[config.mk]
export PLATFORM = ihp-sg13g2
export DESIGN_NAME = muldiv_unit
export DESIGN_NICKNAME = d
export VERILOG_FILES = /design/src/rtl/muldiv_unit.sv
export SDC_FILE = /design/constraint.sdc
export NUM_CORES = 1
export LEC_CHECK = 0
export ABC_AREA = 1
export BUFFER_PORTS_ARGS = -buffer_cell sg13g2_buf_4
export CAP_MARGIN = 20
export CORE_MARGIN = 18
export CORE_UTILIZATION = 50
export CTS_CLUSTER_SIZE = 8
export DETAILED_ROUTE_END_ITERATION = 8
export GPL_ROUTABILITY_DRIVEN = 0
export PLACE_DENSITY = 0.73
export SLEW_MARGIN = 25
export SYNTH_ARGS = -nofsm -noshare
export SYNTH_HDL_FRONTEND = slang
export SYNTH_SLANG_ARGS = --single-unit
[constraint.sdc]
create_clock -name clk -period 8.6 [get_ports clk]
set_input_delay 1.72 -clock clk [delete_from_list [all_inputs] [get_ports clk]]
set_output_delay 1.72 -clock clk [all_outputs]
set_load 0.05 [all_outputs]
[src/rtl/muldiv_unit.sv]
// -----------------------------------------------------------------------------
// muldiv_unit
//   Multi-cycle multiply/divide unit that owns the HI/LO register pair.
//   Runs MULTU/MULT/DIVU/DIV over WIDTH iterations (radix-2 shift-add for
//   multiply, restoring shift-subtract for divide). Operands are reduced to
//   magnitudes when accepted, and the signs are reapplied in a final FIX cycle.
//   The unit also services mthi/mtlo writes while idle, and the control unit
//   can abort an in-flight operation with cancel.
//
// Ports
//   clk          in   rising-edge clock
//   rst          in   asynchronous active-high reset
//   start        in   request an operation (accepted only when idle)
//   op[1:0]      in   00 multu, 01 mult, 10 divu, 11 div
//   a[WIDTH]     in   multiplicand / dividend (rs)
//   b[WIDTH]     in   multiplier / divisor (rt)
//   cancel       in   abort the in-flight operation, or suppress a start
//   hi_we        in   mthi write enable (idle only)
//   lo_we        in   mtlo write enable (idle only)
//   wdata        in   mthi/mtlo data
//   busy         out  operation in flight
//   done         out  one-cycle pulse after HI/LO take a result
//   div_by_zero  out  pulses with done for a divide by zero
//   hi, lo       out  HI/LO registers
// -----------------------------------------------------------------------------
module muldiv_unit #(
    parameter int WIDTH = 32,
    parameter int CNT_W = $clog2(WIDTH) + 1
) (
    input  logic             clk,
    input  logic             rst,
    input  logic             start,
    input  logic [1:0]       op,
    input  logic [WIDTH-1:0] a,
    input  logic [WIDTH-1:0] b,
    input  logic             cancel,
    input  logic             hi_we,
    input  logic             lo_we,
    input  logic [WIDTH-1:0] wdata,
    output logic             busy,
    output logic             done,
    output logic             div_by_zero,
    output logic [WIDTH-1:0] hi,
    output logic [WIDTH-1:0] lo
);

    typedef enum logic [1:0] {
        ST_IDLE,
        ST_CALC,
        ST_FIX
    } state_t;

    state_t r_state;
    state_t w_nextState;

    logic [CNT_W-1:0]   r_cnt;
    logic [2*WIDTH-1:0] r_acc;
    logic [WIDTH-1:0]   r_opnd;
    logic               r_isDiv;
    logic               r_negRes;
    logic               r_negRem;
    logic               r_divZero;
    logic [WIDTH-1:0]   r_hi;
    logic [WIDTH-1:0]   r_lo;
    logic               r_done;
    logic               r_dbz;

    logic               w_accept;
    logic               w_lastIter;
    logic               w_signA;
    logic               w_signB;
    logic [WIDTH-1:0]   w_magA;
    logic [WIDTH-1:0]   w_magB;
    logic [WIDTH-1:0]   w_addend;
    logic [WIDTH:0]     w_mulSum;
    logic [2*WIDTH-1:0] w_mulNext;
    logic [WIDTH:0]     w_divTmp;
    logic               w_divGe;
    logic [WIDTH-1:0]   w_divDiff;
    logic [2*WIDTH-1:0] w_divNext;
    logic [2*WIDTH-1:0] w_prod;
    logic [WIDTH-1:0]   w_quot;
    logic [WIDTH-1:0]   w_rem;
    logic [WIDTH-1:0]   w_fixHi;
    logic [WIDTH-1:0]   w_fixLo;

    assign w_accept   = (r_state == ST_IDLE) && start && !cancel;
    assign w_lastIter = (r_cnt == CNT_W'(WIDTH - 1));

    // Signed ops work on magnitudes. The most negative value maps to itself,
    // which is still the correct unsigned magnitude.
    assign w_signA = op[0] & a[WIDTH-1];
    assign w_signB = op[0] & b[WIDTH-1];
    assign w_magA  = w_signA ? -a : a;
    assign w_magB  = w_signB ? -b : b;

    // Multiply step: the accumulator holds {partial product, remaining
    // multiplier bits}. The carry of the add shifts in from the top.
    assign w_addend  = r_acc[0] ? r_opnd : '0;
    assign w_mulSum  = {1'b0, r_acc[2*WIDTH-1:WIDTH]} + {1'b0, w_addend};
    assign w_mulNext = {w_mulSum, r_acc[WIDTH-1:1]};

    // Divide step: the accumulator holds {partial remainder, dividend bits
    // becoming quotient bits}. Comparing WIDTH+1 bits keeps a zero divisor
    // well defined. It always subtracts, so the quotient becomes all ones and
    // the remainder ends up equal to the dividend.
    assign w_divTmp  = r_acc[2*WIDTH-1:WIDTH-1];
    assign w_divGe   = (w_divTmp >= {1'b0, r_opnd});
    assign w_divDiff = w_divTmp[WIDTH-1:0] - r_opnd;
    assign w_divNext = {(w_divGe ? w_divDiff : w_divTmp[WIDTH-1:0]),
                        r_acc[WIDTH-2:0], w_divGe};

    // Sign correction applied in FIX.
    assign w_prod  = r_negRes ? -r_acc : r_acc;
    assign w_quot  = r_acc[WIDTH-1:0];
    assign w_rem   = r_acc[2*WIDTH-1:WIDTH];
    assign w_fixHi = r_isDiv ? (r_negRem ? -w_rem : w_rem) : w_prod[2*WIDTH-1:WIDTH];
    assign w_fixLo = r_isDiv ? (r_divZero ? '1 : (r_negRes ? -w_quot : w_quot))
                             : w_prod[WIDTH-1:0];

    // State register
    always_ff @(posedge clk or posedge rst) begin
        if (rst) begin
            r_state <= ST_IDLE;
        end else begin
            r_state <= w_nextState;
        end
    end

    // Next-state logic. cancel pulls CALC/FIX straight back to IDLE.
    always_comb begin
        w_nextState = r_state;
        case (r_state)
            ST_IDLE: if (w_accept) w_nextState = ST_CALC;
            ST_CALC: begin
                if (cancel) begin
                    w_nextState = ST_IDLE;
                end else if (w_lastIter) begin
                    w_nextState = ST_FIX;
                end
            end
            ST_FIX:  w_nextState = ST_IDLE;
            default: w_nextState = ST_IDLE;
        endcase
    end

    // Datapath: operand capture, iteration, result write and HI/LO writes.
    always_ff @(posedge clk or posedge rst) begin
        if (rst) begin
            r_cnt     <= '0;
            r_acc     <= '0;
            r_opnd    <= '0;
            r_isDiv   <= 1'b0;
            r_negRes  <= 1'b0;
            r_negRem  <= 1'b0;
            r_divZero <= 1'b0;
            r_hi      <= '0;
            r_lo      <= '0;
            r_done    <= 1'b0;
            r_dbz     <= 1'b0;
        end else begin
            r_done <= 1'b0;
            r_dbz  <= 1'b0;
            case (r_state)
                ST_IDLE: begin
                    if (hi_we) r_hi <= wdata;
                    if (lo_we) r_lo <= wdata;
                    if (w_accept) begin
                        r_cnt     <= '0;
                        r_isDiv   <= op[1];
                        r_negRes  <= w_signA ^ w_signB;
                        r_negRem  <= w_signA;
                        r_divZero <= op[1] & (b == '0);
                        if (op[1]) begin
                            r_acc  <= {{WIDTH{1'b0}}, w_magA};
                            r_opnd <= w_magB;
                        end else begin
                            r_acc  <= {{WIDTH{1'b0}}, w_magB};
                            r_opnd <= w_magA;
                        end
                    end
                end
                ST_CALC: begin
                    if (!cancel) begin
                        r_cnt <= r_cnt + CNT_W'(1);
                        r_acc <= r_isDiv ? w_divNext : w_mulNext;
                    end
                end
                ST_FIX: begin
                    if (!cancel) begin
                        r_hi   <= w_fixHi;
                        r_lo   <= w_fixLo;
                        r_done <= 1'b1;
                        r_dbz  <= r_divZero;
                    end
                end
                default: ;
            endcase
        end
    end

    assign busy        = (r_state != ST_IDLE);
    assign done        = r_done;
    assign div_by_zero = r_dbz;
    assign hi          = r_hi;
    assign lo          = r_lo;

endmodule

==> flow_summary.toml, run 1 <==
[cells_and_area]
layout.cells.non_filler = 2435
final_area_um2 = 29800
num_antenna_cells = 0
nNetsFinal = 2527
drive_gt1_frac = 0.1084
area_growth_pct = 15.58

[synthesis]
synthCells = 2202
synth-simple-area-share = 0.2656
ys_warn_count = 1
yosys-mux-area-fraction = 0
synth_compound_area_frac = 0.2327
synth-xor-area-share = 0.06250
yosysUniqueCellTypes = 32
synth_top_area_cell = "dfrbpq_1"
synth_comb_area_leader = "simple AND/OR/NAND/NOR gates"
seq_area_frac_synth = 0.3307
synth-seq-cells = 174
netlist_top_cells_count = "nand2_1 (314), inv_1 (265), a21oi_1 (254)"
synth_top_area_frac = 0.3307
syn_area_per_cell_um2 = 11.71
synth_most_common_cell = "nand2_1"
netlist_area_um2 = 25780
syn_nets = 2306
synth_area_leaders = "dfrbpq_1 (33%), a21oi_1 (8.9%), nand2_1 (8.8%), o21ai_1 (8.2%), nor2_1 (6.1%)"
yosys_most_used_dff = "dfrbpq_1"

[routing]
ant_nets = 0
vias = 16140
routed_wl_mm = 71.47
drcViolationCount = 0
via_per_inst = 6.627
drt_iter0_drc = 1361
firstDrtPassIters = 5
routedWlPerCell_um = 29.35

[clocking]
cts-htree-levels = 5
clk_path_buf_depth = 3
clkSlewWorstSetupHoldPaths_ns = 0.03
cts_hold_buf = 0
clk_latency_ns = 0.37
cts_setup_buffers = 0
cts-buffers-inserted = 49
cts-root-buf = "buf_8"
cts_tree = "built"
ctsResizeCount = 0
clock_sinks = 174

[flow_run]
drv_cap = 0

[pwr]
pwr-share-seq = 0.385
p_leak_uw = 1.448
power_density_nw_per_um2 = 131.4
total_power_uw = 3915
p_comb_frac = 0.399
netSwitchingPower_uw = 1477
p_sw_frac = 0.3773
pwr-share-clk = 0.217
vdd.ir_drop.worst_uv = 5174
intPower_uw = 2436

[global_routing]
grt_max_degree = 17
grt_pass1_vias = 15080
antenna_found_initial = 0
grtUsageTotal = 0.1330
grt_overflow_total = 0
grt_first_pass_wirelength_mm = 106.8

[status]
status = "complete, but fails checks"
failed_checks = "fanout limit"

[floorplan]
start_util = 0.5103
die_x_um = 263.1
fp.coreArea_um2 = 50530
tap_cells = 0
num_rows = 59
die_area_um2 = 69210
ios = 171
die_y_um = 263.1

[setup_path]
r2r_cells = 42
cp.arrival_ns = 5.09
crit_path_frequent_cell = "nor2_1"
r2r_slack_ns = 4.33
r2r-end = "r_acc[38]$_DFFE_PP0P_"
reg2reg_from = "r_acc[32]$_DFFE_PP0P_"
endpoint_kind = "flop"
worst_ep_required_time_ns = 8.84
worstPathMaxFanout = 3
cpMaxStageDelayCell = "nand3b_1"
path_class = "primary input to flop"
critPathMaxStageDelay_ns = 0.18
cp-start-kind = "primary input"

[sta]
max_freq_mhz = 206.4
setup_viol = 0
finalCritPeriodShare = 0.5633
hold-worst-slack_ns = 0.2805
tns_ns = 0
finalHoldViolCount = 0
drv_slew = 0
drv_fanout = 1
worst_pin_slew_ns = 0.3964
fin_skew_ns = 0.009089
rsz0062_at_grt = "no"
maxSlewHeadroom = 0.8419
layout_min_cycle_time_ns = 4.844

[min_path]
hold_start = "r_cnt[3]$_DFFE_PP0P_"
min_path_type = "flop to flop"
whs_path_depth = 2
worstHoldEndpoint = "r_cnt[3]$_DFFE_PP0P_"

[placed_design]
dpl-instance-area_um2 = 28220
port_buffers = 170
dp_cells = 2372
dpl.hpwl_mm = 59.28
cell usage in the layout (no fill, tap or decap), types with 3 or more instances in the layout:
master	count
nand2_1	314
inv_1	279
a21oi_1	254
o21ai_1	234
nor2_1	217
dfrbpq_1	174
buf_1	173
buf_4	170
a22oi_1	135
nand3_1	120
xnor2_1	70
nand2b_1	54
xor2_1	41
nor3_1	40
buf_8	33
nor2b_1	20
nand3b_1	17
buf_16	16
nor2_2	14
nand2_2	13
nand4_1	9
inv_2	8
nor4_1	6
a21o_1	5
and2_1	3
a21oi_2	3
and3_1	3
layer usage:
| layer | GRT usage | share of wire | wire (um) |
|---|---|---|---|
| Metal5 | 0 | 0.0027 | 192 |
| Metal2 | 0.3243 | 0.47 | 33880 |
| Metal3 | 0.2147 | 0.45 | 32510 |
| Metal4 | 0.004619 | 0.068 | 4879 |
state kept, by name (all words and copies together), names as in the netlist:
register	count
r_negRes	1
r_opnd	32
r_isDiv	1
r_state	2
div_by_zero	1
r_negRem	1
lo	32
r_cnt	6
done	1
r_divZero	1
hi	32
r_acc	64
power groups by stage:
stage | Sequential (uW) | Combinational (uW) | Clock [uW]
2_1_floorplan | 1480 | 1130 | 0
3_3_place_gp | 1510 | 1480 | 0
3_5_place_dp | 1510 | 1520 | 0
4_1_cts | 1500 | 1530 | 847
5_1_grt | 1520 | 1720 | 882
6_report | 1510 | 1560 | 849
through the flow:
| step | worst slack, ns | utilization |
|---|---|---|
| after detailed placement | 3.498 | 0.5585 |
| after global placement | 3.590 | 0.5585 |
| after floorplan | 3.715 | - |
| after global routing | 3.386 | 0.5898 |
| final | 3.756 | 0.5898 |
| after CTS | 3.859 | 0.5898 |
how the worst max path moves through the flow:
stage | start | end
5_1_grt | a[0] | r_acc[30]$_DFFE_PP0P_
4_1_cts | a[0] | r_acc[30]$_DFFE_PP0P_
2_1_floorplan | rst | div_by_zero$_DFF_PP0_
6_report | a[0] | r_acc[30]$_DFFE_PP0P_
3_3_place_gp | b[0] | r_acc[31]$_DFFE_PP0P_
3_5_place_dp | a[0] | r_acc[31]$_DFFE_PP0P_
worst max-delay path, delay by kind of cell:
family / cells / cell delay (ns)
XOR/XNOR: 1 / 0.14
buffers and inverters: 8 / 0.47
AO/OA/AOI/OAI: 3 / 0.25
AND/OR/NAND/NOR: 23 / 2.55
cell type report:
type / instances / area [um^2]
fillers: 2884 / 20730
multi-input cells: 1581 / 14460
flip-flops and latches: 174 / 8524
repair buffers: 343 / 3723
inverters: 274 / 1511
clock buffers: 49 / 1504
clock inverters: 14 / 76.20
logic make-up (layout without fill, tap and decap cells):
family | count (synthesis) | in the layout
AO/OA/AOI/OAI | 631 | 631
AND/OR/NAND/NOR | 839 | 839
flip-flops | 174 | 174
XOR/XNOR | 111 | 111
buffers and inverters | 447 | 680
(Power assumes the default switching activity.)
==> run 2, diff against run 1 <==
PLACE_DENSITY = 0.76   (was 0.73)
clock period = 4.2 ns   (was 8.6 ns; I/O delays follow)
==> flow_summary.toml, run 2 (synthesized netlist as in run 1, its figures left out) <==
[status]
status = "complete, but fails checks"
failed_checks = "fanout limit"

[floorplan]
die_area_um2 = 69210
num_rows = 59
fp.coreArea_um2 = 50530
ios = 171
die_x_um = 263.1
tap_cells = 0
start_util = 0.5103
die_y_um = 263.1

[cells_and_area]
final_common_cell = "nand2_1"
layout_common_cells = "nand2_1 (313), inv_1 (278), a21oi_1 (254)"
regMostFlops = "r_acc"
regArea_um2 = 8526
drive_gt1_frac = 0.1115
nNetsFinal = 2549
layout.cells.non_filler = 2457
multi_input_area_um2 = 14480
num_antenna_cells = 0
fillers = 2800
area_growth_pct = 16.33
largest_register_ffs = 64

[setup_path]
cp_top_family = "simple AND/OR/NAND/NOR gates"
cp.arrival_ns = 4.18
r2r_cells = 40
worst_ep_required_time_ns = 4.44
r2r-end = "hi[29]$_DFFE_PP0P_"
cpMaxStageDelayCell = "or2_1"
critPathMaxStageDelay_ns = 0.14
crit_cells = 41
crit_buf_inv = 13
r2r_slack_ns = 0.28
cp-start-kind = "primary input"
path_class = "primary input to flop"
reg2reg_from = "r_acc[0]$_DFFE_PP0P_"
endpoint_kind = "flop"
worstPathMaxFanout = 3

[sta]
drv_slew = 0
finalHoldViolCount = 0
finalWorstSetupSlack_ns = 0.2678
maxSlewHeadroom = 0.8194
drv_fanout = 1
finalCritPeriodShare = 0.9362
fin_skew_ns = 0.008330
setup_viol = 0
layout_min_cycle_time_ns = 3.932
worst_pin_slew_ns = 0.4530
max_freq_mhz = 254.3

[routing]
routed_wl_mm = 71.18
vias = 16230
drcViolationCount = 0
via_per_inst = 6.607
routedWlPerCell_um = 28.97
ant_nets = 0
drt_iter0_drc = 1388
firstDrtPassIters = 4

[clocking]
clk_latency_ns = 0.38
clkSlewWorstSetupHoldPaths_ns = 0.03
clk_path_buf_depth = 3
clock_sinks = 174
cts-buffers-inserted = 49
cts_tree = "built"
cts-root-buf = "buf_8"
cts-htree-levels = 5

[pwr]
power_density_nw_per_um2 = 268.9
p_leak_uw = 1.455
total_power_uw = 8066
vdd.ir_drop.worst_uv = 4462

[flow_run]
drv_cap = 0

[min_path]
hold_start = "r_cnt[3]$_DFFE_PP0P_"
worstHoldEndpoint = "r_cnt[3]$_DFFE_PP0P_"
whs_path_depth = 2
min_path_type = "flop to flop"

[global_routing]
grt_overflow_total = 0
grt_first_pass_wirelength_mm = 106.5
grt_pass1_vias = 15340
antenna_found_initial = 0
grtUsageTotal = 0.1322
grt_max_degree = 17

[placed_design]
place_ws_ns = -0.09017
dp_cells = 2373
dpl.hpwl_mm = 58.22
port_buffers = 170
-- run 2: changes by cell type in the layout (fill, tap and decap cells not counted) --
cell / delta
inv_2: +1
nand2_2: +1
nor2b_1: -2
inv_1: -1
dfrbpq_1: -1
buf_4: +1
buf_1: +19
nor2b_2: +2
nor2_2: +2
buf_2: +2
dfrbpq_2: +1
nor2_1: -2
nand2_1: -1
-- run 2: worst min-delay path, cell delays in order, from the launching register on --
cell and delay, ns:
dfrbpq_1 0.17, a21oi_1 0.05, nor2_1 0.03
-- run 2: metrics by stage --
| stage | area [um^2] | TNS [ns] | hold slack, ns | utilization |
|---|---|---|---|---|
| after floorplan | 25780 | 0 | 0.2618 | - |
| after global placement | 28240 | 0 | 0.2759 | 0.5588 |
| after detailed placement | 28240 | -0.1920 | 0.2807 | 0.5588 |
| after CTS | 29820 | 0 | 0.2881 | 0.5901 |
| after global routing | 29990 | -0.03592 | 0.3120 | 0.5936 |
| final | 29990 | 0 | 0.2840 | 0.5936 |
-- run 2: how the worst max path moves through the flow --
stage	from	end	slack [ns]
after global routing	r_acc[0]$_DFFE_PP0P_	hi[29]$_DFFE_PP0P_	-0.02
after floorplan	rst	div_by_zero$_DFF_PP0_	0.20
final	b[1]	r_acc[31]$_DFFE_PP0P_	0.27
after CTS	r_acc[0]$_DFFE_PP0P_	hi[25]$_DFFE_PP0P_	0.28
after global placement	b[1]	r_acc[31]$_DFFE_PP0P_	0.08
after detailed placement	b[1]	r_acc[31]$_DFFE_PP0P_	-0.09
-- run 2: layout make-up --
class,instances,share of cell area
multi-input cells,1581,0.4828
flip-flops and latches,174,0.2843
repair buffers,365,0.1298
inverters,274,0.05045
clock buffers,49,0.05015
clock inverters,14,0.002541
-- run 2: timing repair --
| item | 4_1_cts | 5_1_grt |
|---|---|---|
| setup buffers | 0 | 21 |
| resized for setup | 0 | 9 |
| hold buffers | 0 | 0 |
| setup endpoints to repair | 0 | 30 |
-- run 2: per-layer routing --
layer | track usage | routed length [um]
Metal2 | 0.3107 | 32940
Metal3 | 0.2142 | 32280
Metal4 | 0.01092 | 5391
Metal5 | 0.003389 | 557
-- run 2: power by group --
part	switching (uW)	internal (uW)
combinational	2120	1130
sequential	329	2750
clock	591	1140
